The PDK used here is IHP SG13G2 with a modified .lib file: the timing, capacitance and power values were changed, while the .lef, .gds and wire RC files are unchanged. All results below are for the modified .lib, and differ from what the original PDK gives.

===== src/rtl/if_fetch_ctrl.sv =====
// Instruction-fetch controller: cache lookup first, otherwise four byte reads
// through the memory arbiter, little-endian assembly and cache refill.
module if_fetch_ctrl #(
   parameter int unsigned            ADDR_WIDTH  = 32,
   parameter logic [ADDR_WIDTH-1:0]  CACHE_LIMIT = ADDR_WIDTH'(32'h0004_0000)
) (
   input  logic                  clk,
   input  logic                  rst,
   input  logic                  fetch_req,
   input  logic [ADDR_WIDTH-1:0] fetch_pc,
   input  logic                  fetch_flush,
   output logic                  fetch_busy,
   output logic                  fetch_done,
   output logic [31:0]           fetch_inst,
   output logic                  cache_query,
   output logic [ADDR_WIDTH-1:0] query_addr,
   input  logic                  inst_hit_i,
   input  logic [31:0]           inst_cache_i,
   output logic                  cache_enable,
   output logic [ADDR_WIDTH-1:0] cache_addr,
   output logic [31:0]           cache_wdata,
   output logic                  mem_req,
   output logic [ADDR_WIDTH-1:0] mem_addr,
   input  logic                  mem_gnt,
   input  logic [7:0]            mem_din
);

   localparam int unsigned CNT_W  = 3;
   localparam int unsigned RX_W   = 2;
   localparam int unsigned WORD_W = 32;
   localparam int unsigned PART_W = 24;
   localparam logic [CNT_W-1:0] NUM_BYTES = CNT_W'(4);

   typedef enum logic {IDLE = 1'b0, FILL = 1'b1} state_t;

   state_t                state, state_d;
   logic [ADDR_WIDTH-1:0] pc_q, pc_d;
   logic [CNT_W-1:0]      issue_cnt, issue_d;
   logic [RX_W-1:0]       rx_cnt, rx_cnt_d;
   logic                  rx_pend, rx_pend_d;
   logic [PART_W-1:0]     word_q, word_d;
   logic                  cacheable_q, cacheable_d;
   logic                  done_d;
   logic [WORD_W-1:0]     inst_d;
   logic                  cen_d;
   logic [ADDR_WIDTH-1:0] caddr_d;
   logic [WORD_W-1:0]     cwdata_d;

   logic                  pc_cacheable;
   logic                  issue;
   logic [WORD_W-1:0]     full_word;

   // Combinational strobes; gated by rst so they drop the instant reset asserts.
   assign pc_cacheable = fetch_pc < CACHE_LIMIT;
   assign fetch_busy   = (state != IDLE);
   assign cache_query  = rst && (state == IDLE) && fetch_req && !fetch_flush && pc_cacheable;
   assign query_addr   = fetch_pc;
   assign mem_req      = rst && (state == FILL) && (issue_cnt < NUM_BYTES);
   assign mem_addr     = pc_q + ADDR_WIDTH'(issue_cnt);
   assign issue        = mem_req && mem_gnt;
   assign full_word    = {mem_din, word_q};

   always_ff @(posedge clk or negedge rst) begin
      if (!rst) begin
         state        <= IDLE;
         pc_q         <= '0;
         issue_cnt    <= '0;
         rx_cnt       <= '0;
         rx_pend      <= 1'b0;
         word_q       <= '0;
         cacheable_q  <= 1'b0;
         fetch_done   <= 1'b0;
         fetch_inst   <= '0;
         cache_enable <= 1'b0;
         cache_addr   <= '0;
         cache_wdata  <= '0;
      end else begin
         state        <= state_d;
         pc_q         <= pc_d;
         issue_cnt    <= issue_d;
         rx_cnt       <= rx_cnt_d;
         rx_pend      <= rx_pend_d;
         word_q       <= word_d;
         cacheable_q  <= cacheable_d;
         fetch_done   <= done_d;
         fetch_inst   <= inst_d;
         cache_enable <= cen_d;
         cache_addr   <= caddr_d;
         cache_wdata  <= cwdata_d;
      end
   end

   always_comb begin
      state_d     = state;
      pc_d        = pc_q;
      issue_d     = issue_cnt;
      rx_cnt_d    = rx_cnt;
      rx_pend_d   = 1'b0;
      word_d      = word_q;
      cacheable_d = cacheable_q;
      done_d      = 1'b0;
      inst_d      = fetch_inst;
      cen_d       = 1'b0;
      caddr_d     = cache_addr;
      cwdata_d    = cache_wdata;

      case (state)
         IDLE: begin
            if (fetch_req && !fetch_flush) begin
               if (cache_query && inst_hit_i) begin
                  done_d = 1'b1;
                  inst_d = inst_cache_i;
               end else begin
                  state_d     = FILL;
                  pc_d        = fetch_pc;
                  issue_d     = '0;
                  rx_cnt_d    = '0;
                  cacheable_d = pc_cacheable;
               end
            end
         end
         FILL: begin
            if (fetch_flush) begin
               // Abandon the fetch; any byte still in flight is dropped.
               state_d  = IDLE;
               issue_d  = '0;
               rx_cnt_d = '0;
            end else begin
               if (issue) begin
                  issue_d   = issue_cnt + CNT_W'(1);
                  rx_pend_d = 1'b1;
               end
               if (rx_pend) begin
                  rx_cnt_d = rx_cnt + RX_W'(1);
                  case (rx_cnt)
                     2'd0: word_d[7:0]   = mem_din;
                     2'd1: word_d[15:8]  = mem_din;
                     2'd2: word_d[23:16] = mem_din;
                     default: begin
                        done_d   = 1'b1;
                        inst_d   = full_word;
                        state_d  = IDLE;
                        issue_d  = '0;
                        rx_cnt_d = '0;
                        if (cacheable_q) begin
                           cen_d    = 1'b1;
                           caddr_d  = pc_q;
                           cwdata_d = full_word;
                        end
                     end
                  endcase
               end
            end
         end
         default: state_d = IDLE;
      endcase
   end

endmodule


===== config.mk =====
export PLATFORM = ihp-sg13g2
export DESIGN_NAME = if_fetch_ctrl
export DESIGN_NICKNAME = d
export VERILOG_FILES = /design/src/rtl/if_fetch_ctrl.sv
export SDC_FILE = /design/constraint.sdc
export NUM_CORES = 1
export LEC_CHECK = 0
export BUFFER_PORTS_ARGS = -buffer_cell sg13g2_buf_4
export CAP_MARGIN = 20
export CELL_PAD_IN_SITES_DETAIL_PLACEMENT = 1
export CELL_PAD_IN_SITES_GLOBAL_PLACEMENT = 2
export CORE_MARGIN = 20
export CORE_UTILIZATION = 33
export DETAILED_ROUTE_END_ITERATION = 12
export LIB_FILES = /design/modified/sg13g2_stdcell_typ_1p20V_25C.lib
export PLACE_DENSITY_LB_ADDON = 0.1
export SYNTH_ARGS = -nofsm -noshare
export SYNTH_HDL_FRONTEND = slang
export SYNTH_SLANG_ARGS = --single-unit

===== constraint.sdc =====
create_clock -name clk -period 1.5 [get_ports clk]
set_clock_uncertainty 0.15 [all_clocks]
set_input_delay 0.45 -clock clk [delete_from_list [all_inputs] [get_ports clk]]
set_output_delay 0.45 -clock clk [all_outputs]
set_load 0.05 [all_outputs]

===== ihp-sg13g2_excerpts/config.mk =====
# From ihp-sg13g2/config.mk (excerpt)
# The design's config.mk overrides what is set with ?=.
export DONT_USE_CELLS += \
sg13g2_lgcp_1 \
sg13g2_sighold \
sg13g2_slgcp_1 \
sg13g2_dfrbp_2
export IO_PLACER_V ?= Metal2
export IO_PLACER_H ?= Metal3
export MIN_ROUTING_LAYER    ?= Metal2
export MAX_ROUTING_LAYER    ?= Metal5

===== ihp-sg13g2_excerpts/tech.lef =====
# From ihp-sg13g2/lef/sg13g2_tech.lef (excerpt)
LAYER Metal2
  TYPE ROUTING ;
  DIRECTION VERTICAL ;
  PITCH 0.48 ;
  WIDTH 0.20 ;
END Metal2
LAYER Metal3
  TYPE ROUTING ;
  DIRECTION HORIZONTAL ;
  PITCH 0.42 ;
  WIDTH 0.20 ;
END Metal3
LAYER Metal4
  TYPE ROUTING ;
  DIRECTION VERTICAL ;
  PITCH 0.48 ;
  WIDTH 0.20 ;
END Metal4
LAYER Metal5
  TYPE ROUTING ;
  DIRECTION HORIZONTAL ;
  PITCH 0.42 ;
  WIDTH 0.20 ;
END Metal5
# From ihp-sg13g2/lef/sg13g2_stdcell.lef (excerpt)
SITE CoreSite
  CLASS CORE ;
  SIZE 0.48 BY 3.78 ;
END CoreSite

===== ihp-sg13g2_excerpts/setRC.tcl =====
# From ihp-sg13g2/setRC.tcl (excerpt)
# Resistance in kohm and capacitance in pF, per um of wire. Final timing uses extracted values instead.
set_layer_rc -layer Metal2 -resistance 2.53519E-03 -capacitance 1.69121E-04
set_layer_rc -layer Metal3 -resistance 1.54329E-03 -capacitance 1.82832E-04
set_layer_rc -layer Metal4 -resistance 6.31424E-04 -capacitance 1.66454E-04
set_layer_rc -layer Metal5 -resistance 6.84051E-04 -capacitance 8.57431E-05
set_wire_rc -signal -resistance 2.07259E-03 -capacitance 1.73072E-04
set_wire_rc -clock -resistance 2.48603E-03 -capacitance 1.44812E-04

===== ihp-sg13g2_excerpts/modified/cells.lib =====
/* modified .lib (not the original values) */
/* Excerpt of the modified library that the flow read. Cells: for some kinds of gate, the type with
   the most instances after synthesis (run 1). Some cells of the worst setup path after synthesis
   (run 1) are included. Delay tables are given for some arcs of that path, cut to the rows and
   columns near its slews and loads. Where several tables fit an arc's edges, the slowest sets its
   delay; tables that set no delay on this path are left out. Further tables are examples, with
   their first few index points only. Everything else is left out. */
/* /design/modified/sg13g2_stdcell_typ_1p20V_25C.lib (modified) */
library (sg13g2_stdcell_typ_1p20V_25C) {
  delay_model : table_lookup;
  capacitive_load_unit (1,pf);
  leakage_power_unit : "1pW";
  time_unit : "1ns";
  voltage_unit : "1V";
  input_threshold_pct_fall : 50;
  input_threshold_pct_rise : 50;
  nom_voltage : 1.2;
  output_threshold_pct_fall : 50;
  output_threshold_pct_rise : 50;
  slew_lower_threshold_pct_fall : 20;
  slew_lower_threshold_pct_rise : 20;
  slew_upper_threshold_pct_fall : 80;
  slew_upper_threshold_pct_rise : 80;
  power_lut_template (POWER_7x7ds1) {
    variable_1 : input_transition_time;
    variable_2 : total_output_net_capacitance;
  }
  lu_table_template (TIMING_DELAY_7x7ds1) {
    variable_1 : input_net_transition;
    variable_2 : total_output_net_capacitance;
  }
  power_lut_template (passive_POWER_7x1ds1) {
    variable_1 : input_transition_time;
  }
  cell (sg13g2_a21oi_1) {
    area : 9.072;
    cell_leakage_power : 262.152;
    pin (Y) {
      direction : "output";
      function : "!((A1*A2)+B1)";
    }
    pin (A1) {
      direction : "input";
      capacitance : 0.00415921;
      rise_capacitance : 0.00412057;
      fall_capacitance : 0.00419785;
    }
    pin (A2) {
      direction : "input";
      capacitance : 0.0042083;
      rise_capacitance : 0.00427223;
      fall_capacitance : 0.00414436;
    }
    pin (B1) {
      direction : "input";
      capacitance : 0.00397204;
      rise_capacitance : 0.00406934;
      fall_capacitance : 0.00387475;
    }
  }
  cell (sg13g2_a221oi_1) {
    area : 14.5152;
    pin (Y) {
      direction : "output";
      function : "!((A1*A2)+(B1*B2)+C1)";
      timing () {
        related_pin : "B1";
        timing_sense : negative_unate;
        timing_type : combinational;
        when : "(A1 * !A2 * B2 * !C1)";
        cell_rise (TIMING_DELAY_7x7ds1) {
          index_1 ("0.0186, 0.0966");
          index_2 ("0.001, 0.0234");
          values ( \
            "0.110705, 0.343629", \
            "0.141642, 0.378102" \
          );
        }
      }
    }
    pin (A1) {
      direction : "input";
      capacitance : 0.00409384;
      rise_capacitance : 0.00405892;
      fall_capacitance : 0.00412875;
    }
    pin (A2) {
      direction : "input";
      capacitance : 0.00414341;
      rise_capacitance : 0.00421005;
      fall_capacitance : 0.00407678;
    }
    pin (B1) {
      direction : "input";
      capacitance : 0.00403585;
      rise_capacitance : 0.00402437;
      fall_capacitance : 0.00404733;
    }
    pin (B2) {
      direction : "input";
      capacitance : 0.00416841;
      rise_capacitance : 0.00425764;
      fall_capacitance : 0.0040792;
    }
    pin (C1) {
      direction : "input";
      capacitance : 0.00394114;
      rise_capacitance : 0.00404805;
      fall_capacitance : 0.00383423;
    }
  }
  cell (sg13g2_and2_1) {
    area : 9.072;
    cell_leakage_power : 339.897;
    pin (X) {
      direction : "output";
      function : "(A*B)";
    }
    pin (A) {
      direction : "input";
      capacitance : 0.00335618;
      rise_capacitance : 0.00335857;
      fall_capacitance : 0.00335378;
    }
    pin (B) {
      direction : "input";
      capacitance : 0.00334768;
      rise_capacitance : 0.00341814;
      fall_capacitance : 0.00327722;
    }
  }
  cell (sg13g2_and4_1) {
    area : 14.5152;
    pin (X) {
      direction : "output";
      function : "(A*B*C*D)";
      timing () {
        related_pin : "D";
        timing_sense : positive_unate;
        timing_type : combinational;
        cell_rise (TIMING_DELAY_7x7ds1) {
          index_1 ("0.0186, 0.0966, 0.174");
          index_2 ("0.001, 0.0234");
          values ( \
            "0.149446, 0.238091", \
            "0.179352, 0.268407", \
            "0.201317, 0.291492" \
          );
        }
      }
    }
    pin (A) {
      direction : "input";
      capacitance : 0.0031281;
      rise_capacitance : 0.00311045;
      fall_capacitance : 0.00314574;
    }
    pin (B) {
      direction : "input";
      capacitance : 0.00329444;
      rise_capacitance : 0.00333994;
      fall_capacitance : 0.00324893;
    }
    pin (C) {
      direction : "input";
      capacitance : 0.00328837;
      rise_capacitance : 0.00334616;
      fall_capacitance : 0.00323058;
    }
    pin (D) {
      direction : "input";
      capacitance : 0.00329888;
      rise_capacitance : 0.00336913;
      fall_capacitance : 0.00322861;
    }
  }
  cell (sg13g2_buf_1) {
    area : 7.2576;
    cell_leakage_power : 214.015;
    pin (X) {
      direction : "output";
      function : "A";
    }
    pin (A) {
      direction : "input";
      capacitance : 0.0026708;
      rise_capacitance : 0.00270542;
      fall_capacitance : 0.00263618;
    }
  }
  cell (sg13g2_buf_2) {
    area : 9.072;
    pin (X) {
      direction : "output";
      function : "A";
      timing () {
        related_pin : "A";
        timing_sense : positive_unate;
        timing_type : combinational;
        cell_rise (TIMING_DELAY_7x7ds1) {
          index_1 ("0.0966, 0.174");
          index_2 ("0.001, 0.0468");
          values ( \
            "0.0785471, 0.138367", \
            "0.0988957, 0.15996" \
          );
        }
      }
    }
    pin (A) {
      direction : "input";
      capacitance : 0.00309073;
      rise_capacitance : 0.00314234;
      fall_capacitance : 0.00303911;
    }
  }
  cell (sg13g2_dfrbpq_1) {
    area : 48.9888;
    cell_leakage_power : 791.3;
    pin (Q) {
      direction : "output";
      function : "IQ";
      timing () {
        related_pin : "CLK";
        timing_sense : non_unate;
        timing_type : rising_edge;
        cell_rise (TIMING_DELAY_7x7ds1) {
          index_1 ("0.0186, 0.0966, 0.174");
          index_2 ("0.001, 0.0234, 0.039");
          values ( \
            "0.171943, 0.243712, 0.291359", \
            "0.213271, 0.285672, 0.333447", \
            "0.241507, 0.313775, 0.361538" \
          );
        }
      }
    }
    pin (CLK) {
      direction : "input";
      capacitance : 0.00332362;
      rise_capacitance : 0.00356322;
      fall_capacitance : 0.00304408;
      internal_power () {
        rise_power (passive_POWER_7x1ds1) {
          index_1 ("0.0186, 0.0966");
          values ( \
            "0.0163493, 0.0157775" \
          );
        }
      }
    }
    pin (D) {
      direction : "input";
      capacitance : 0.00170354;
      rise_capacitance : 0.00169144;
      fall_capacitance : 0.00171566;
    }
    pin (RESET_B) {
      direction : "input";
      capacitance : 0.00610399;
      rise_capacitance : 0.00611591;
      fall_capacitance : 0.00609406;
    }
    ff (IQ,IQN) {
      clear : "RESET_B'";
      clocked_on : "CLK";
      next_state : "D";
    }
  }
  cell (sg13g2_inv_1) {
    area : 5.4432;
    cell_leakage_power : 120.966;
    pin (Y) {
      direction : "output";
      function : "!(A)";
      timing () {
        related_pin : "A";
        timing_sense : negative_unate;
        timing_type : combinational;
        cell_rise (TIMING_DELAY_7x7ds1) {
          index_1 ("0.0186, 0.0966");
          index_2 ("0.001, 0.0234");
          values ( \
            "0.0164518, 0.0679175", \
            "0.0318667, 0.101903" \
          );
        }
      }
    }
    pin (A) {
      direction : "input";
      capacitance : 0.00309685;
      rise_capacitance : 0.00315274;
      fall_capacitance : 0.00304097;
    }
  }
  cell (sg13g2_mux2_1) {
    area : 18.144;
    cell_leakage_power : 332.558;
    pin (X) {
      direction : "output";
      function : "(!S*A0)+(S*A1)";
      timing () {
        related_pin : "A0";
        timing_sense : positive_unate;
        timing_type : combinational;
        cell_rise (TIMING_DELAY_7x7ds1) {
          index_1 ("0.0186, 0.0966, 0.174");
          index_2 ("0.001, 0.0234, 0.039");
          values ( \
            "0.0575442, 0.108982, 0.141314", \
            "0.0834113, 0.135091, 0.167494", \
            "0.101014, 0.153344, 0.185851" \
          );
        }
      }
      internal_power () {
        related_pin : "S";
        rise_power (POWER_7x7ds1) {
          index_1 ("0.0186, 0.0966");
          index_2 ("0.001, 0.0234");
          values ( \
            "0.0146136, 0.0152264", \
            "0.0144665, 0.0150482" \
          );
        }
      }
    }
    pin (A0) {
      direction : "input";
      capacitance : 0.00389277;
      rise_capacitance : 0.00395221;
      fall_capacitance : 0.00383331;
    }
    pin (A1) {
      direction : "input";
      capacitance : 0.00403845;
      rise_capacitance : 0.00409766;
      fall_capacitance : 0.00397925;
    }
    pin (S) {
      direction : "input";
      capacitance : 0.00707043;
      rise_capacitance : 0.00713523;
      fall_capacitance : 0.00700564;
    }
  }
  cell (sg13g2_nand2_1) {
    area : 7.2576;
    cell_leakage_power : 212.863;
    pin (Y) {
      direction : "output";
      function : "!(A*B)";
    }
    pin (A) {
      direction : "input";
      capacitance : 0.00380943;
      rise_capacitance : 0.00386448;
      fall_capacitance : 0.00375437;
    }
    pin (B) {
      direction : "input";
      capacitance : 0.00393112;
      rise_capacitance : 0.00408676;
      fall_capacitance : 0.00377546;
    }
  }
  cell (sg13g2_nand3_1) {
    area : 9.072;
    pin (Y) {
      direction : "output";
      function : "!(A*B*C)";
      timing () {
        related_pin : "C";
        timing_sense : negative_unate;
        timing_type : combinational;
        cell_fall (TIMING_DELAY_7x7ds1) {
          index_1 ("0.0186, 0.0966");
          index_2 ("0.001, 0.0234");
          values ( \
            "0.0360052, 0.121283", \
            "0.0522225, 0.140971" \
          );
        }
      }
    }
    pin (A) {
      direction : "input";
      capacitance : 0.0038013;
      rise_capacitance : 0.00384878;
      fall_capacitance : 0.00375382;
    }
    pin (B) {
      direction : "input";
      capacitance : 0.00397253;
      rise_capacitance : 0.00411168;
      fall_capacitance : 0.00383337;
    }
    pin (C) {
      direction : "input";
      capacitance : 0.0039325;
      rise_capacitance : 0.00409233;
      fall_capacitance : 0.00377268;
    }
  }
  cell (sg13g2_nand4_1) {
    area : 10.8864;
    pin (Y) {
      direction : "output";
      function : "!(A*B*C*D)";
      timing () {
        related_pin : "D";
        timing_sense : negative_unate;
        timing_type : combinational;
        cell_fall (TIMING_DELAY_7x7ds1) {
          index_1 ("0.0186, 0.0966, 0.174");
          index_2 ("0.001, 0.0234");
          values ( \
            "0.0522625, 0.164361", \
            "0.0685402, 0.182691", \
            "0.079695, 0.197465" \
          );
        }
      }
    }
    pin (A) {
      direction : "input";
      capacitance : 0.00378976;
      rise_capacitance : 0.00383126;
      fall_capacitance : 0.00374825;
    }
    pin (B) {
      direction : "input";
      capacitance : 0.00397365;
      rise_capacitance : 0.00410121;
      fall_capacitance : 0.00384607;
    }
    pin (C) {
      direction : "input";
      capacitance : 0.00399837;
      rise_capacitance : 0.00414271;
      fall_capacitance : 0.00385403;
    }
    pin (D) {
      direction : "input";
      capacitance : 0.00395913;
      rise_capacitance : 0.00412008;
      fall_capacitance : 0.00379819;
    }
  }
  cell (sg13g2_nor2_1) {
    area : 7.2576;
    cell_leakage_power : 133.507;
    pin (Y) {
      direction : "output";
      function : "!(A+B)";
      timing () {
        related_pin : "A";
        timing_sense : negative_unate;
        timing_type : combinational;
        cell_rise (TIMING_DELAY_7x7ds1) {
          index_1 ("0.0186, 0.0966");
          index_2 ("0.001, 0.0234, 0.039");
          values ( \
            "0.0281051, 0.115854, 0.176006", \
            "0.0439591, 0.136707, 0.197061" \
          );
        }
      }
    }
    pin (A) {
      direction : "input";
      capacitance : 0.00434817;
      rise_capacitance : 0.00430742;
      fall_capacitance : 0.00438893;
    }
    pin (B) {
      direction : "input";
      capacitance : 0.00417426;
      rise_capacitance : 0.00427966;
      fall_capacitance : 0.00406884;
    }
  }
  cell (sg13g2_o21ai_1) {
    area : 9.072;
    cell_leakage_power : 155.767;
    pin (Y) {
      direction : "output";
      function : "!((A1+A2)*B1)";
      timing () {
        related_pin : "A1";
        timing_sense : negative_unate;
        timing_type : combinational;
        cell_rise (TIMING_DELAY_7x7ds1) {
          index_1 ("0.0186, 0.0966");
          index_2 ("0.001, 0.0234");
          values ( \
            "0.0735256, 0.24599", \
            "0.104883, 0.281635" \
          );
        }
      }
    }
    pin (A1) {
      direction : "input";
      capacitance : 0.00384357;
      rise_capacitance : 0.00394917;
      fall_capacitance : 0.00373797;
    }
    pin (A2) {
      direction : "input";
      capacitance : 0.00380828;
      rise_capacitance : 0.0040214;
      fall_capacitance : 0.00359517;
    }
    pin (B1) {
      direction : "input";
      capacitance : 0.00365898;
      rise_capacitance : 0.00376157;
      fall_capacitance : 0.00355639;
    }
  }
  cell (sg13g2_xnor2_1) {
    area : 14.5152;
    cell_leakage_power : 264.883;
    pin (Y) {
      direction : "output";
      function : "!(A^B)";
      timing () {
        related_pin : "B";
        timing_sense : non_unate;
        timing_type : combinational;
        cell_rise (TIMING_DELAY_7x7ds1) {
          index_1 ("0.0186, 0.0966");
          index_2 ("0.0234, 0.039, 0.0648, 0.108");
          values ( \
            "0.194627, 0.291852, 0.452366, 0.720795", \
            "0.233521, 0.331059, 0.4917, 0.760655" \
          );
        }
      }
      internal_power () {
        related_pin : "B";
        rise_power (POWER_7x7ds1) {
          index_1 ("0.0186, 0.0966, 0.174");
          index_2 ("0.001, 0.0234, 0.039");
          values ( \
            "0.00922741, 0.00918906, 0.00897971", \
            "0.00883627, 0.00901914, 0.0089747", \
            "0.00884274, 0.00903531, 0.00897152" \
          );
        }
      }
    }
    pin (A) {
      direction : "input";
      capacitance : 0.00607153;
      rise_capacitance : 0.00610738;
      fall_capacitance : 0.00603569;
    }
    pin (B) {
      direction : "input";
      capacitance : 0.00549537;
      rise_capacitance : 0.00551838;
      fall_capacitance : 0.00547237;
    }
  }
}

# results with the modified .lib
After elaboration in Yosys (flattened, before gate mapping) --
Index checks and enable logic that the tools add are counted.
Word-level totals: bits in registers 162, latch bits 0, logic and storage cells 91, output and inout bits 165, ROM bits 0, memory bits (writable) 0, memories 0
Cells by class: divide/modulo/power cells 0, reductions and logical operators 20, multipliers 0, shifts and indexed selects 0, $add $sub $neg 3, magnitude comparators 2, equal/unequal tests 9, muxes and demuxes 39, bitwise gates (word level) 4
Operators by type and width (number):
- 2-to-1 mux 32 bit | 5
- one-hot mux 32 bit (2 select lines) | 1
- adder 32 x 3 -> 32 bit | 1
- less-than comparator 32 x 19 -> 1 bit, second input constant | 1
- 2-to-1 mux 1 bit | 18
- 2-to-1 mux 3 bit | 6
- AND reduction 4 bit | 3
- 2-to-1 mux 2 bit | 5
- AND reduction 5 bit | 2
- logical AND 1 bit | 9
- != test 2 x 1 -> 1 bit, second input constant | 3
- != test 2 bit, second input constant | 3
- one-hot mux 3 bit (2 select lines) | 1
- AND reduction 3 bit | 2
- inverter 1 bit | 4
- one-hot mux 1 bit (2 select lines) | 2
- one-hot mux 2 bit (2 select lines) | 1
- adder 3 x 1 -> 3 bit, second input constant | 1
- less-than comparator 3 bit, second input constant | 1
- != test 3 x 2 -> 1 bit, second input constant | 1
- OR reduction 3 bit | 1
- adder 2 x 1 -> 2 bit, second input constant | 1
- equality test 2 x 1 -> 1 bit, second input constant | 1
- equality test 2 bit, second input constant | 1
- other kinds (3) | 3

Depth between registers and ports, before layout --
Gate-level depths: netlist (run 1).
word-level depth 9, depth in mapped cells 8, gate-level depth less buffers 5

Worst setup path after synthesis (run 1) --
OpenSTA, ideal clock, no wires.
path type reg2out, start reg pc_q[0], end out mem_addr[14], cell stages (with the launch flop) 9, required time 0.900 ns, slack -0.452 ns, data arrival time 1.352 ns, cells stage by stage dfrbpq_1 buf_8 nand3_1 a221oi_1 buf_2 and4_1 buf_4 nand4_1 xnor2_1
On the way: word-level cells in the longest chain between the ends 1
Ends and longest elaborated chain:
- start: declaration | RTL line 37 | logic [ADDR_WIDTH-1:0] pc_q, pc_d;
- start signal: assignment | RTL line 79 | pc_q <= pc_d;
- adder 32 x 3 -> 32 bit | RTL line 59 | assign mem_addr = pc_q + ADDR_WIDTH'(issue_cnt);
- end: declaration | RTL line 23 | output logic [ADDR_WIDTH-1:0] mem_addr,
No other way between the ends.

Worst setup path in the final report (run 1) --
start reg pc_q[2], end out mem_addr[13]
Same word-level chain as after synthesis.

Use of the excerpt's cells after synthesis (run 1) --
Instances and area:
- mux2_1 | number 184, area 3338.5 sq um
- dfrbpq_1 | number 162, area 7936.2 sq um
- buf_1 | number 42, area 304.8 sq um
- xnor2_1 | number 26, area 377.4 sq um
- nand2_1 | number 18, area 130.6 sq um
- buf_2 | number 17, area 154.2 sq um
- nor2_1 | number 16, area 116.1 sq um
- inv_1 | number 14, area 76.2 sq um
- nand3_1 | number 10, area 90.7 sq um
- nand4_1 | number 7, area 76.2 sq um
- a21oi_1 | number 7, area 63.5 sq um
- and2_1 | number 7, area 63.5 sq um
- o21ai_1 | number 5, area 45.4 sq um
- and4_1 | number 4, area 58.1 sq um
- a221oi_1 | number 2, area 29.0 sq um
- other types (10) | number 43, area 569.7 sq um
- total | number 564, area 13430.2 sq um

Cell delays on the worst setup path before layout (run 1) --
OpenSTA, ideal clock, no wires.
Start of the path: path type reg2out, clock arrival at the launching flip-flop 0.0000 ns
Arcs:
- dfrbpq_1 | timing arc CLK->Q, edges rise->rise, input slew 0.0000 ns, fanout 1, load capacitance 0.0103 pF, arc delay 0.1918 ns, arrival at the output 0.1918 ns
- buf_8 | timing arc A->X, edges rise->rise, input slew 0.0580 ns, fanout 7, load capacitance 0.0305 pF, arc delay 0.0728 ns, arrival at the output 0.2645 ns
- nand3_1 | timing arc C->Y, edges rise->fall, input slew 0.0255 ns, fanout 3, load capacitance 0.0124 pF, arc delay 0.0810 ns, arrival at the output 0.3455 ns
- a221oi_1 | timing arc B1->Y, edges fall->rise, input slew 0.0785 ns, fanout 1, load capacitance 0.0031 pF, arc delay 0.1570 ns, arrival at the output 0.5025 ns
- buf_2 | timing arc A->X, edges rise->rise, input slew 0.1282 ns, fanout 7, load capacitance 0.0274 pF, arc delay 0.1216 ns, arrival at the output 0.6241 ns
- and4_1 | timing arc D->X, edges rise->rise, input slew 0.0580 ns, fanout 1, load capacitance 0.0046 pF, arc delay 0.1786 ns, arrival at the output 0.8027 ns
- buf_4 | timing arc A->X, edges rise->rise, input slew 0.0494 ns, fanout 5, load capacitance 0.0221 pF, arc delay 0.0879 ns, arrival at the output 0.8906 ns
- nand4_1 | timing arc D->Y, edges rise->fall, input slew 0.0338 ns, fanout 1, load capacitance 0.0055 pF, arc delay 0.0779 ns, arrival at the output 0.9686 ns
- xnor2_1 | timing arc B->Y, edges fall->rise, input slew 0.0649 ns, fanout 1, load capacitance 0.0500 pF, arc delay 0.3836 ns, arrival at the output 1.3522 ns
At the end point: data arrival time 1.3522 ns, required time 0.9000 ns, slack -0.4522 ns

# results with the modified .lib
==> results of run 1 <==
[sequential cells by signal (all words and copies together) (netlist names)]
name / cells
cache_addr: 32
cache_wdata: 32
fetch_inst: 32
pc_q: 32
word_q: 24
issue_cnt: 3
rx_cnt: 2
cache_enable: 1
cacheable_q: 1
fetch_busy: 1
fetch_done: 1
rx_pend: 1
[per-layer routing]
metal	routed length, um	up-vias	track usage
Metal1	-	2843	-
Metal2	17800	2560	0.187
Metal3	15800	33	0.127
Metal4	372	0	0.000823
Metal5	0	-	0
[critical path, cell delays in order, from the launching register on]
cell and delay, ns:
dfrbpq_2 0.23, buf_2 0.08, inv_1 0.04, a221oi_1 0.17, buf_2 0.12, and4_2 0.22
buf_1 0.08, nand3_1 0.05, xnor2_1 0.11, buf_4 0.13
[through the flow]
step	area, um2	hold WS (ns)	setup TNS [ns]
3_3_place_gp	17900	0.159	-17.82
5_1_grt	19900	0.117	-20.46
6_report	19900	0.140	-16.95
2_1_floorplan	13600	0.161	-8.36
3_5_place_dp	17900	0.161	-19.54
4_1_cts	19800	0.116	-18.29
[worst max-delay path by stage]
| stage | endpoint | slack [ns] | cells after the start |
|---|---|---|---|
| floorplan | mem_addr[14] | -0.45 | 8 |
| global placement | mem_addr[12] | -0.36 | 9 |
| detailed placement | mem_addr[12] | -0.41 | 8 |
| CTS | mem_addr[14] | -0.67 | 7 |
| global route | mem_addr[15] | -0.77 | 8 |
| finish | mem_addr[13] | -0.65 | 9 |
[where the power goes]
| group | switching [mW] | total, mW | internal (mW) |
|---|---|---|---|
| logic | 1.03 | 2.23 | 1.20 |
| clock network | 1.62 | 6.92 | 5.29 |
| registers | 0.125 | 9.26 | 9.14 |
| total | 2.78 | 18.4 | 15.6 |
[layout make-up]
class                   count  area, um2
flip-flops and latches    162       7950
repair buffers            411       5480
multi-input cells         318       4890
fillers                  2412      19600
inverters                  14       78.0
clock inverters             2       10.9
clock buffers              49       1500
[timing repair]
| action | CTS | global route |
|---|---|---|
| hold endpoints to repair | 0 | 0 |
| gates resized for setup | 47 | 12 |
| pin swaps | 19 | 12 |
| endpoints found under the setup margin | 34 | 55 |
| setup buffers | 11 | 10 |
[logic make-up after synthesis]
kind of cell | count (synthesis) | synth area share
buffers and inverters | 84 | 0.0551
AO/OA/AOI/OAI | 16 | 0.0122
flip-flops | 162 | 0.591
AND/OR/NAND/NOR | 82 | 0.0543
multiplexers | 184 | 0.249
XOR/XNOR | 36 | 0.0389
[cell usage in the layout (no fill, tap or decap), drive strengths merged, types with 3 or more instances in the layout]
cell and n:
nand2b 3, xnor2 26, and4 4, nor4 5
buf 460, nor2 16, inv 16, mux2 184
dfrbpq 162, nand2 18, nand4 7, nor3 9
o21ai 5, nand3 10, and2 7, xor2 10
a21oi 8
==> reports/results.tsv, run 1 <==
stage	metric	value	unit
drt	routed wirelength normalized by instance count	35.5	um
floorplan	Cell Rows	52	
drt	via count normalized by instance count	5.69	
clock_tree	H-Tree Level Count	5	
cells_and_area	number of non-filler instances in the completed layout	956	
logic_synthesis	share of Yosys cell area claimed by the top area cell type	0.591	
global_route	global-route usage over all layers	0.0773	
power_and_ir_drop	worst IR drop on VDD	0.0151	V
logic_synthesis	top cells by instance count after synthesis	184 x mux2_1, 162 x dfrbpq_1, 42 x buf_1, 26 x xnor2_1, 18 x nand2_1	
setup_path	critical path data arrival time	1.55	ns
setup_path	CP Class	flip-flop to primary output	
logic_synthesis	number of storage elements in the synthesis netlist	162	
cells_and_area	Area growth syn-to-layout	48.3	%
clock_tree	CTS clock-pin slew for the worst setup and hold paths	0.03	ns
cells_and_area	fin util	0.504	
drt	vias after detailed routing	5436	
flow_run	# Max-Cap Violations	0	
clock_tree	Clock Sinks	162	
logic_synthesis	cell accounting for the most synthesized area	dfrbpq_1	
hold_path	hold path cells	2	
floorplan	tap cell instance count	0	
hold_path	HP Start	fetch_pc[6]	
drt	Total Routed Length	34.0	mm
timing	fin. max-slew vios	0	
global_route	global-route wire length before repair	50.5	mm
cells_and_area	number of nets in the layout	1034	
timing	Tcrit/Tclk final	1.44	
setup_path	CP startpoint kind	flip-flop	
placed_design	count of buffers inserted at the top-level ports	242	
floorplan	effective utilization at floorplan	0.340	
clock_tree	number of buffers created by CTS	49	
status	result of the run	finished, violations left	
clock_tree	maximum count of clock buffers along a single path	3	
logic_synthesis	total standard cell area after synthesis	13400	um2
power_and_ir_drop	post-layout power	18.4	mW
logic_synthesis	cell with the most instances after synthesis	mux2_1	
timing	final number of hold-violating endpoints	0	
logic_synthesis	top_reg_cell synth	dfrbpq_1	
setup_path	worst-path fanout max	4	
logic_synthesis	largest cells by area after synthesis	dfrbpq_1 59%, mux2_1 25%, xnor2_1 2.8%	
setup_path	required time worst endpoint	0.90	ns
floorplan	die footprint	58400	um2
placed_design	Placer Congestion	0.596	
logic_synthesis	Synth Area per Inst	23.8	um2
timing	worst slew pin tran	0.257	ns
global_route	vias in the first global route	6282	
drt	remaining routing DRC violations	0	
clock_tree	buffer cell driving the clock tree root	buf_8	
timing	number of max-fanout violations in the final report	1	
logic_synthesis	gate count after technology mapping	564	
logic_synthesis	distinct cell type count of the synthesized netlist	25	
logic_synthesis	Ys Warns	1	
logic_synthesis	sequential cell area fraction in the yosys report	0.591	
setup_path	endpoint type of the worst setup path	primary output	
status	violations in the final reports	max-fanout violations, negative setup slack	
timing	Max-slew headroom	0.898	
power_and_ir_drop	Pleak	2610	nW
logic_synthesis	syn_nets	642	
timing	crit path setup slack, layout	-0.654	ns
setup_path	launching element of the worst setup path	pc_q[2]$_DFFE_PN0P_	
clock_tree	clock tree from TritonCTS	done	
timing	final setup violation count	33	
setup_path	reg-to-reg startpoint	fetch_busy$_DFF_PN0_	
clock_tree	clock insertion delay at the later pin of the skew report	0.33	ns
cells_and_area	Ant. Diodes	0	
global_route	global route total overflow	0	
timing	unrepaired setup endpoints after global routing	true	
clock_tree	CTS Hold Buffers Added	0	
global_route	largest net degree at the start of global routing	17	
timing	minimum clock period	2.15	ns
placed_design	number of placed instances, taps included	887	
setup_path	number of cell instances on the worst register-to-register path	5	
hold_path	class of the tightest hold or removal check	input pin to flip-flop	
placed_design	Worst Setup Slack post-DPL	-0.410	ns
global_route	initial antenna violation count	0	
cells_and_area	share of layout cells above drive strength 1	0.403	
power_and_ir_drop	pwr/cell area	924	nW/um2
drt	initial drt markers	220	
setup_path	Crit Reg-Reg Endpoint	fetch_inst[18]$_DFFE_PN0P_	
hold_path	Worst Hold Path EP	pc_q[6]$_DFFE_PN0P_	
setup_path	R2R setup slack	0.19	ns
placed_design	detailed placement HPWL	27.6	mm
drt	Antenna Nets Post-Route	0	
floorplan	Boundary Pins	243	
timing	maximum frequency from static timing analysis	464	MHz
floorplan	die height	242	um
floorplan	core region area	39500	um2
drt	drt first pass iters	4	
floorplan	overall die width	242	um
(Power assumes the default switching activity.)
==> run 2, diff against run 1 <==
--- a/config.mk
+++ b/config.mk
@@ -11,6 +11,7 @@
 export CELL_PAD_IN_SITES_GLOBAL_PLACEMENT = 2
 export CORE_MARGIN = 20
 export CORE_UTILIZATION = 33
+export CTS_BUF_LIST = sg13g2_buf_4 sg13g2_buf_8
 export DETAILED_ROUTE_END_ITERATION = 12
 export LIB_FILES = /design/modified/sg13g2_stdcell_typ_1p20V_25C.lib
 export PLACE_DENSITY_LB_ADDON = 0.1
# results with the modified .lib
==> run 2 against run 1 <==
  * The run still ends with max-fanout violations, negative setup slack unresolved
  * Sequential cell count stayed put
  * Power fell by 7.8%
  * Sequential power barely moved
  * Cell count down 0.42%
  * Routed wire length fell by 0.42%
  * Critical path depth fell by 1
  * First-iteration DRC count decreased by 5.0%
  * Register-to-register slack gained 0.02 ns
  * Fmax increased by 2.8%
  * Largest cell class unchanged
==> reports/results.tsv, run 2 (synthesis results as in run 1) <==
stage	metric	value	unit	change
cells_and_area	most frequent cells in the layout	248 x buf_4, 184 x mux2_1, 156 x dfrbpq_1		was 247 x buf_4, 184 x mux2_1, 156 x dfrbpq_1
setup_path	worst path cell trace	a221oi_1, a221oi_1, buf_2, and4_2, buf_1, nand3_1, xnor2_1, buf_4		was buf_2, inv_1, a221oi_1, buf_2, and4_2, buf_1, nand3_1, xnor2_1, buf_4
drt	Total Routed Length	33.8	mm	was 34.0 mm
cells_and_area	filler cell count in the final layout	2444		was 2412
clock_tree	clock tree from TritonCTS	done		unchanged
timing	final setup violation count	33		unchanged
floorplan	overall die width	242	um	unchanged
power_and_ir_drop	Pleak	2630	nW	was 2610 nW
cells_and_area	final std cell area, no fill	19500	um2	was 19900 um2
power_and_ir_drop	pwr/cell area	869	nW/um2	was 924 nW/um2
clock_tree	clock insertion delay at the later pin of the skew report	0.26	ns	was 0.33 ns
placed_design	post-place instance area	17900	um2	unchanged
drt	vias after detailed routing	5402		was 5436
global_route	largest net degree at the start of global routing	17		unchanged
timing	Tcrit/Tclk final	1.40		was 1.44
setup_path	reg-to-reg startpoint	fetch_busy$_DFF_PN0_		unchanged
hold_path	class of the tightest hold or removal check	flip-flop to flip-flop		was input pin to flip-flop
clock_tree	CTS clock-pin slew for the worst setup and hold paths	0.02	ns	was 0.03 ns
setup_path	critical path data arrival time	1.50	ns	was 1.55 ns
timing	number of max-fanout violations in the final report	1		unchanged
timing	unrepaired setup endpoints after global routing	true		unchanged
setup_path	crit-path most repeated cell	a221oi_1		was buf_2
drt	initial drt markers	209		was 220
placed_design	count of buffers inserted at the top-level ports	242		unchanged
drt	Antenna Nets Post-Route	0		unchanged
placed_design	detailed placement HPWL	27.6	mm	unchanged
floorplan	die height	242	um	unchanged
clock_tree	buffer cell driving the clock tree root	buf_8		unchanged
status	violations in the final reports	max-fanout violations, negative setup slack		unchanged
power_and_ir_drop	worst IR drop on VDD	0.0167	V	was 0.0151 V
global_route	initial antenna violation count	0		unchanged
setup_path	number of cell instances on the worst register-to-register path	5		unchanged
cells_and_area	Ant. Diodes	0		unchanged
setup_path	CP endpoint	mem_addr[13]		unchanged
floorplan	Boundary Pins	243		unchanged
drt	via count normalized by instance count	5.67		was 5.69
clock_tree	maximum count of clock buffers along a single path	3		unchanged
global_route	global-route usage over all layers	0.0770		was 0.0773
setup_path	required time worst endpoint	0.90	ns	about the same
cells_and_area	leading cell type in the layout, fill and taps excluded	buf_4		unchanged
timing	maximum frequency from static timing analysis	477	MHz	was 464 MHz
timing	Setup TNS	-15.00	ns	was -16.95 ns
floorplan	die footprint	58400	um2	unchanged
cells_and_area	Area growth syn-to-layout	45.3	%	was 48.3%
clock_tree	number of buffers created by CTS	49		unchanged
setup_path	R2R setup slack	0.21	ns	was 0.19 ns
timing	crit path setup slack, layout	-0.596	ns	was -0.654 ns
drt	remaining routing DRC violations	0		unchanged
flow_run	# Max-Cap Violations	0		unchanged
setup_path	longest individual stage delay on the worst path	0.23	ns	about the same
cells_and_area	number of nets in the layout	1030		was 1034
global_route	global-route wire length before repair	50.3	mm	was 50.5 mm
placed_design	Placer Congestion	0.596		unchanged
setup_path	Critical-path top delay cell	dfrbpq_1		was dfrbpq_2
clock_tree	H-Tree Level Count	5		unchanged
status	result of the run	finished, violations left		unchanged
floorplan	Cell Rows	52		unchanged
setup_path	endpoint type of the worst setup path	primary output		unchanged
setup_path	worst-path fanout max	4		unchanged
setup_path	Crit Reg-Reg Endpoint	fetch_inst[18]$_DFFE_PN0P_		unchanged
floorplan	tap cell instance count	0		unchanged
timing	worst slew pin tran	0.261	ns	was 0.257 ns
setup_path	CP startpoint kind	flip-flop		unchanged
cells_and_area	share of layout cells above drive strength 1	0.401		was 0.403
drt	drt first pass iters	4		unchanged
timing	minimum clock period	2.10	ns	was 2.15 ns
drt	routed wirelength normalized by instance count	35.5	um	about the same
floorplan	effective utilization at floorplan	0.340		unchanged
setup_path	CP Class	flip-flop to primary output		unchanged
timing	final hold slack	0.165	ns	was 0.140 ns
setup_path	launching element of the worst setup path	pc_q[0]$_DFFE_PN0P_		was pc_q[2]$_DFFE_PN0P_
global_route	global route total overflow	0		unchanged
clock_tree	Clock Sinks	162		unchanged
floorplan	core region area	39500	um2	unchanged
clock_tree	CTS Hold Buffers Added	0		unchanged
timing	Max-slew headroom	0.896		was 0.898
timing	fin. max-slew vios	0		unchanged
timing	final number of hold-violating endpoints	0		unchanged
global_route	vias in the first global route	6282		unchanged
-- run 2: changes by cell type in the layout (fill, tap and decap cells not counted) --
cell	change
buf_1	-2
inv_1	+1
buf_16	-15
buf_8	+12
buf_4	+1
inv_2	-1
-- run 2: metrics by stage --
stage          setup slack (ns)  total power [mW]  instances   util
2_1_floorplan            -0.451              10.5        564      -
3_3_place_gp             -0.355              11.5        887  0.454
3_5_place_dp             -0.410              11.5        887  0.454
4_1_cts                  -0.605              17.0        949  0.491
5_1_grt                  -0.712              17.4        952  0.494
6_report                 -0.596              17.0        952  0.494
-- run 2: how the worst min path moves through the flow --
stage,endpoint,start,depth (start not counted)
3_3_place_gp,cache_addr[29]$_DFFE_PN0P_,cache_addr[29]$_DFFE_PN0P_,1
2_1_floorplan,pc_q[27]$_DFFE_PN0P_,pc_q[27]$_DFFE_PN0P_,1
4_1_cts,cache_addr[29]$_DFFE_PN0P_,cache_addr[29]$_DFFE_PN0P_,1
3_5_place_dp,fetch_inst[31]$_DFFE_PN0P_,fetch_inst[31]$_DFFE_PN0P_,1
6_report,cache_wdata[18]$_DFFE_PN0P_,cache_wdata[18]$_DFFE_PN0P_,1
5_1_grt,pc_q[15]$_DFFE_PN0P_,fetch_pc[15],2
-- run 2: layer usage --
metal	global-route usage	wire length (um)	share of wire
Metal5	0	0	0
Metal4	0	60	0.0018
Metal3	0.127	15800	0.47
Metal2	0.187	17900	0.53
-- run 2: area by class of cell --
type | count | area, um2 | share of cell area
inverter | 14 | 76.2 | 0.00390
clock buffer | 49 | 1160 | 0.0592
timing repair buffer | 407 | 5430 | 0.278
sequential | 162 | 7950 | 0.407
clock inverter | 2 | 10.9 | 0.000558
multi-input combinational | 318 | 4890 | 0.251
-- run 2: worst max-delay path: cells and delay by family (launching register included) --
family | cells | cell delay (ns)
AO/OA/AOI/OAI | 2 | 0.29
AND/OR/NAND/NOR | 2 | 0.28
buffers and inverters | 3 | 0.33
XOR/XNOR | 1 | 0.11
flip-flops | 1 | 0.23
-- run 2: repair_timing --
action / in CTS / in global routing
gates resized for setup: 40 / 17
setup buffers: 12 / 7
pin swaps: 20 / 9
endpoints found under the setup margin: 34 / 65
-- run 2: power by group --
| group | total, mW | switching, mW | internal, mW |
|---|---|---|---|
| clock network | 5.47 | 1.47 | 4.01 |
| logic | 2.23 | 1.03 | 1.20 |
| registers | 9.26 | 0.125 | 9.14 |
| total | 17.0 | 2.62 | 14.3 |
